File: src/rtl/or1200_mem_arb.sv
// Arbiter sharing one single-port synchronous RAM between the OR1200 fetch and data ports.
// Optional fetch starvation guard: define OR1200_ARB_STARVE_GUARD_EN.
module or1200_mem_arb #(
  parameter int AW         = 32,
  parameter int DW         = 32,
  parameter int STARVE_MAX = 4
) (
  input  logic          clk,
  input  logic          rst,
  input  logic          i_req,
  input  logic [AW-1:0] i_addr,
  output logic          i_ack,
  output logic          i_rvalid,
  output logic [DW-1:0] i_rdata,
  input  logic          d_req,
  input  logic          d_we,
  input  logic [AW-1:0] d_addr,
  input  logic [DW-1:0] d_wdata,
  output logic          d_ack,
  output logic          d_rvalid,
  output logic [DW-1:0] d_rdata,
  output logic [AW-1:0] mem_addr,
  output logic          mem_re,
  output logic          mem_we,
  output logic [DW-1:0] mem_wdata,
  input  logic [DW-1:0] mem_rdata
);

  typedef enum logic [1:0] {IDLE, ACC, RESP} state_t;

  state_t r_state, w_state_nxt;
  logic   r_owner;  // 1 = data port owns the current access
  logic   r_wr;
  logic   w_arb, w_gnt_d, w_gnt_i, w_force_i;

  assign w_arb   = (r_state == IDLE) || (r_state == RESP);
  assign w_gnt_d = w_arb && d_req && !w_force_i;
  assign w_gnt_i = w_arb && i_req && !w_gnt_d;

`ifdef OR1200_ARB_STARVE_GUARD_EN
  localparam int SW = $clog2(STARVE_MAX + 1);
  logic [SW-1:0] r_starve_cnt;

  assign w_force_i = i_req && (r_starve_cnt == SW'(STARVE_MAX));

  // Counts arbitrations fetch lost while requesting; any fetch win or idle fetch resets it.
  always_ff @(posedge clk) begin
    if (rst) begin
      r_starve_cnt <= '0;
    end else if (w_arb) begin
      if (w_gnt_i || !i_req)
        r_starve_cnt <= '0;
      else if (r_starve_cnt != SW'(STARVE_MAX))
        r_starve_cnt <= r_starve_cnt + 1'b1;
    end
  end
`else
  assign w_force_i = 1'b0;
`endif

  always_comb begin
    w_state_nxt = r_state;
    case (r_state)
      IDLE, RESP: w_state_nxt = (w_gnt_d || w_gnt_i) ? ACC : IDLE;
      ACC:        w_state_nxt = r_wr ? IDLE : RESP;
      default:    w_state_nxt = IDLE;
    endcase
  end

  // RAM controls are strobes: cleared every cycle unless a grant reloads them.
  always_ff @(posedge clk) begin
    if (rst) begin
      r_state   <= IDLE;
      r_owner   <= 1'b0;
      r_wr      <= 1'b0;
      mem_addr  <= '0;
      mem_wdata <= '0;
      mem_re    <= 1'b0;
      mem_we    <= 1'b0;
    end else begin
      r_state <= w_state_nxt;
      mem_re  <= 1'b0;
      mem_we  <= 1'b0;
      if (w_gnt_d) begin
        r_owner   <= 1'b1;
        r_wr      <= d_we;
        mem_addr  <= d_addr;
        mem_wdata <= d_wdata;
        mem_re    <= !d_we;
        mem_we    <= d_we;
      end else if (w_gnt_i) begin
        r_owner  <= 1'b0;
        r_wr     <= 1'b0;
        mem_addr <= i_addr;
        mem_re   <= 1'b1;
      end
    end
  end

  assign i_ack    = (r_state == ACC)  && !r_owner;
  assign d_ack    = (r_state == ACC)  &&  r_owner;
  assign i_rvalid = (r_state == RESP) && !r_owner;
  assign d_rvalid = (r_state == RESP) &&  r_owner;
  assign i_rdata  = mem_rdata;
  assign d_rdata  = mem_rdata;

endmodule
File: config.mk
export PLATFORM = asap7
export DESIGN_NAME = or1200_mem_arb
export DESIGN_NICKNAME = d
export VERILOG_FILES = /design/src/rtl/or1200_mem_arb.sv
export SDC_FILE = /design/constraint.sdc
export NUM_CORES = 1
export LEC_CHECK = 0
export BUFFER_PORTS_ARGS = -buffer_cell BUFx2_ASAP7_75t_R
export CAP_MARGIN = 10
export CORE_ASPECT_RATIO = 0.7
export CORE_MARGIN = 1
export CORE_UTILIZATION = 40
export CORNER = BC
export DETAILED_ROUTE_END_ITERATION = 8
export PLACE_DENSITY = 0.79
export SETUP_SLACK_MARGIN = 50.0
export SLEW_MARGIN = 20
export SYNTH_ARGS = -nofsm -noshare
export SYNTH_HDL_FRONTEND = slang
export SYNTH_SLANG_ARGS = --single-unit
File: constraint.sdc
# times in ps, capacitances in fF
create_clock -name clk -period 140 [get_ports clk]
set_input_delay 14 -clock clk [delete_from_list [all_inputs] [get_ports clk]]
set_output_delay 14 -clock clk [all_outputs]
set_load 0.5 [all_outputs]
=== After elaboration in Yosys (flattened, before gate mapping) ===
Index checks and enable logic that the tools add are counted.

* Muxes and demuxes: 10
* Reduce and logical (&&, ||, !) cells: 16
* Bitwise logic cells: 1
* Equality and inequality tests: 2

{| class="wikitable"
|+ Operator list
! cell !! count
|-
| 32-bit two-way mux || 2
|-
| 1-bit logical AND || 7
|-
| 1-bit two-way mux || 6
|-
| 2-bit one-hot mux with 2 select lines || 1
|-
| 2-bit OR reduction || 2
|-
| 1-bit logical NOT || 3
|-
| 2-bit by 1-bit == test with 1-bit output, second input constant || 1
|-
| 2-bit == test, second input constant || 1
|-
| 2-bit logical NOT || 1
|-
| 1-bit logical OR || 2
|-
| 2-bit two-way mux || 1
|-
| 2-bit nonzero test || 1
|-
| 1-bit NOT || 1
|}

* Bits in registers: 70
* Word-level logic and storage cells: 36
* Output and inout port bits: 134
* Input port bits: 133

=== Logic depth before layout (Yosys ltp) ===
* Depth in word-level cells: 8
* Gate-level depth with buffers: 6
* Mapped depth without buffers: 3

=== Least setup slack after synthesis ===
Ideal clock, no wire load.

* Kind: register to register
* From: reg r_state[0]
* To: reg mem_addr[0]
* Buffers on the path: 2
* Path slack: -15.6 ps
* Stages on the path, launching flop included: 6
* Data arrival time: 140.4 ps
* Required time: 124.8 ps
* Cell sequence: DFFHQNx1 > BUFx6f > BUFx2 > AND3x1 > AO21x1 > OA211x2

* Cells in the longest elaborated chain, start to end: 6
* Elaborated cells on any way between the ends: 9
* Those cells by class: 1 x eq/ne; 1 x mux; 7 x reduce/logical

{| class="wikitable"
|+ Ends and longest elaborated chain
! item !! RTL line !! text
|-
| from (decl) || 31 || <nowiki>state_t r_state, w_state_nxt;</nowiki>
|-
| from (signal assigned) || 81 || <nowiki>r_state <= w_state_nxt;</nowiki>
|-
| 2-bit == test or 2-bit logical NOT (tied branches) || 36 || <nowiki>assign w_arb = (r_state == IDLE) || (r_state == RESP);</nowiki>
|-
| 1-bit logical OR (*) || 36 ||
|-
| 1-bit logical AND || 37 || <nowiki>assign w_gnt_d = w_arb && d_req && !w_force_i;</nowiki>
|-
| 1-bit logical NOT || 38 || <nowiki>assign w_gnt_i = w_arb && i_req && !w_gnt_d;</nowiki>
|-
| 1-bit logical AND || 38 ||
|-
| 2-bit nonzero test (no source line) || n/a ||
|-
| to (signal assigned) || 87 || <nowiki>mem_addr <= d_addr;</nowiki>
|-
| to (signal assigned) || 94 || <nowiki>mem_addr <= i_addr;</nowiki>
|-
| to (decl) || 22 || <nowiki>output logic [AW-1:0] mem_addr,</nowiki>
|}

Every way passes the cells marked *; elsewhere a longest branch is shown, timed or not.
A chain may end at the register's enable or synchronous reset.

=== Worst setup path after layout ===
* From: reg r_state[0]
* To: reg mem_wdata[29]

* Cells in the longest elaborated chain, start to end: 3
* Elaborated cells on any way between the ends: 4
* Those cells by class: 1 x eq/ne; 3 x reduce/logical

{| class="wikitable"
|+ Ends and longest elaborated chain
! item !! RTL line !! text
|-
| 2-bit == test or 2-bit logical NOT (tied branches) || 36 ||
|-
| 1-bit logical OR (*) || 36 ||
|-
| 1-bit logical AND (*) || 37 ||
|-
| to (signal assigned) || 88 || <nowiki>mem_wdata <= d_wdata;</nowiki>
|-
| to (decl) || 25 || <nowiki>output logic [DW-1:0] mem_wdata,</nowiki>
|}

Marks and branches as above.

==> reports/qor.yml <==
timing:
  clock_skew_ps: 2.81
  setup_slack_ps: -30.8
  maxSlewViolCount: 0
  post-route-period-util_pct: 122
  relSlewSlack_pct: 85.6
  setup_viol: 73
  period_minus_slack_ps: 171
  worst_pin_slew_ps: 46.2
  hold_viol: 0
  max_clock_freq_ghz: 5.85
  rsz0062_at_grt: "true"
power_and_ir_drop:
  p_leak_nw: 51.4
  vdd_drop_max_v: 0.0103
  power_density_nw_per_um2: 30900
  power.total_w: 0.00231
cts:
  clk_pin_slew_worst_paths_ps: 19
  h-tree-depth: 3
  cts_root_buffer: "BUFx4"
  clk_path_buf_depth: 2
  cts.sinks: 70
  cts_buffers: 9
  cts_tree: "built"
  insertion_delay_ps: 46
finish:
  final_common_cell: "BUFx2"
  final_util_pct: 60.5
  diodes: 0
  design_area_um2: 74.7
  drive_gt1_share_pct: 63.8
  fillers: 582
  most-common-layout-cells: "BUFx2, BUFx3, INVx1"
  areaGrowthSynthToFinish_pct: 45.9
  layout.nets: 783
yosys:
  synth_nets: 578
  synth_cells: 445
  yosysSeqAreaShare_pct: 39.9
  yosysUniqueCellTypes: 19
  ys_seq_elements: 70
  avgSynthCellArea_um2: 0.115
  synth_area_um2: 51.2
  yosysWarnings: 1
route:
  drt_iter0_markers: 96
  routedWlPerCell_um: 1.85
  drc_errors: 0
  antenna_left: 0
  dr.pass1.iters: 4
  via_per_inst: 6.41
  via_count: 4638
  routed_wl_um: 1340
placement:
  dp_hpwl_um: 888
  place_congestion: 0.549
  dpl-instance-area_um2: 60.3
  portBuffers: 170
grt:
  grt_usage_pct: 9.02
  grt_max_degree: 48
  grt_pass1_wl_um: 2100
  grt_pass1_vias: 4440
  overflow: 0
floorplanning:
  die_area_um2: 178
  num_rows: 34
  io_pins: 267
  initial_core_util_pct: 41.4
  core_um2: 123
  die_y_um: 11.5
  die_w_um: 15.5
hold_path:
  min_path_type: "input port to register"
status:
  violations: "setup timing"
  status: "finished with violations"
critical_path:
  worstSetupStartpointType: "register"
  end_kind: "register"
  crit_type: "register to register"
  arrival_ps: 210
  crit_fanout: 28
  worstPathRequired_ps: 179
flow_run:
  drv_cap: 0
[cell usage after synthesis, drive strengths merged]
cell type | number | share of area [%]
AND3 | 37 | 6.3
NOR2 | 1 | 0.17
OR2 | 32 | 5.5
AND4 | 1 | 0.20
DFFHQN | 70 | 40
OA21 | 1 | 0.20
OAI21 | 1 | 0.23
OA211 | 64 | 15
AO32 | 1 | 0.23
AOI21 | 1 | 0.23
AO21 | 33 | 5.6
NAND2 | 33 | 5.8
AND2 | 2 | 0.34
BUF | 96 | 15
INV | 72 | 6.2
[where the power goes]
| part | leakage (nW) | internal [W] | switching [W] |
|---|---|---|---|
| sequential | 11.3 | 0.000837 | 0.0000329 |
| clock | 2.41 | 0.000501 | 0.000282 |
| combinational | 37.7 | 0.000416 | 0.000240 |
| total | 51.4 | 0.00175 | 0.000555 |
[per-layer routing]
metal | wire length (um) | GRT usage [%]
M5 | 87 | 3.75
M4 | 185 | 4.61
M2 | 473 | 19.2
M6 | 8 | 0.595
M3 | 587 | 16.5
M7 | 0 | 0
[critical path, cell delays in order, from the launching register on]
cell	delay, ps
DFFHQNx2	49
BUFx3	18
BUFx6f	13
NAND2x2	17
BUFx12f	20
OR2x2	19
OA211x2	19
[state kept, by name, summed over array words and instances (netlist names)]
register   cells
r_wr           1
r_state        2
mem_re         1
r_owner        1
mem_we         1
mem_addr      32
mem_wdata     32
[area by class of cell]
cell class                      count  area (um^2)  share of cell area (%)
Clock buffer                       15         2.57                    3.44
Clock inverter                      1        0.102                   0.137
Inverter                           72         3.19                    4.28
Multi-Input combinational cell    207         20.8                    27.8
Sequential cell                    70         20.4                    27.4
Tap cell                           68         1.98                    2.66
Timing Repair Buffer              290         25.6                    34.3
[repair_timing]
action / in CTS / in global routing
endpoints found under the setup margin: 140 / 140
gates cloned: 8 / 1
setup buffers: 42 / 10
gates resized for setup: 107 / 9
pin swaps: 3 / 12
hold buffers: 36 / 6
endpoints found under the hold margin: 34 / 6
[path summary, 6_finish.rpt]
check	cells past startpoint	slack (ps)	from	to
setup / recovery	6	-31	r_state[0]	mem_wdata[29]
hold / removal	3	2	d_wdata[11]	mem_wdata[11]
setup reg to reg	6	-31	r_state[0]	mem_wdata[29]
hold reg to reg	1	39	r_wr	r_state[1]
[logic make-up (layout without fill, tap and decap cells)]
logic type / count (synthesis) / in the layout / share of synthesized area [%]
simple gates: 106 / 106 / 18.3
flops: 70 / 70 / 39.9
compound gates: 101 / 101 / 21.1
buf+inv: 168 / 378 / 20.7
[stage by stage]
stage / std cells / setup TNS [ps] / hold slack [ps] / setup slack (ps)
6_report: 723 / -1784 / 2.37 / -30.8
5_1_grt: 723 / -2078 / 0.0384 / -33.3
4_1_cts: 706 / -1614 / 0.496 / -26.9
3_5_place_dp: 604 / -539 / 25.0 / -10.5
3_3_place_gp: 604 / -439 / 24.1 / -9.15
2_1_floorplan: 445 / -130 / 8.73 / -2.99
(Power assumes the default switching activity.)
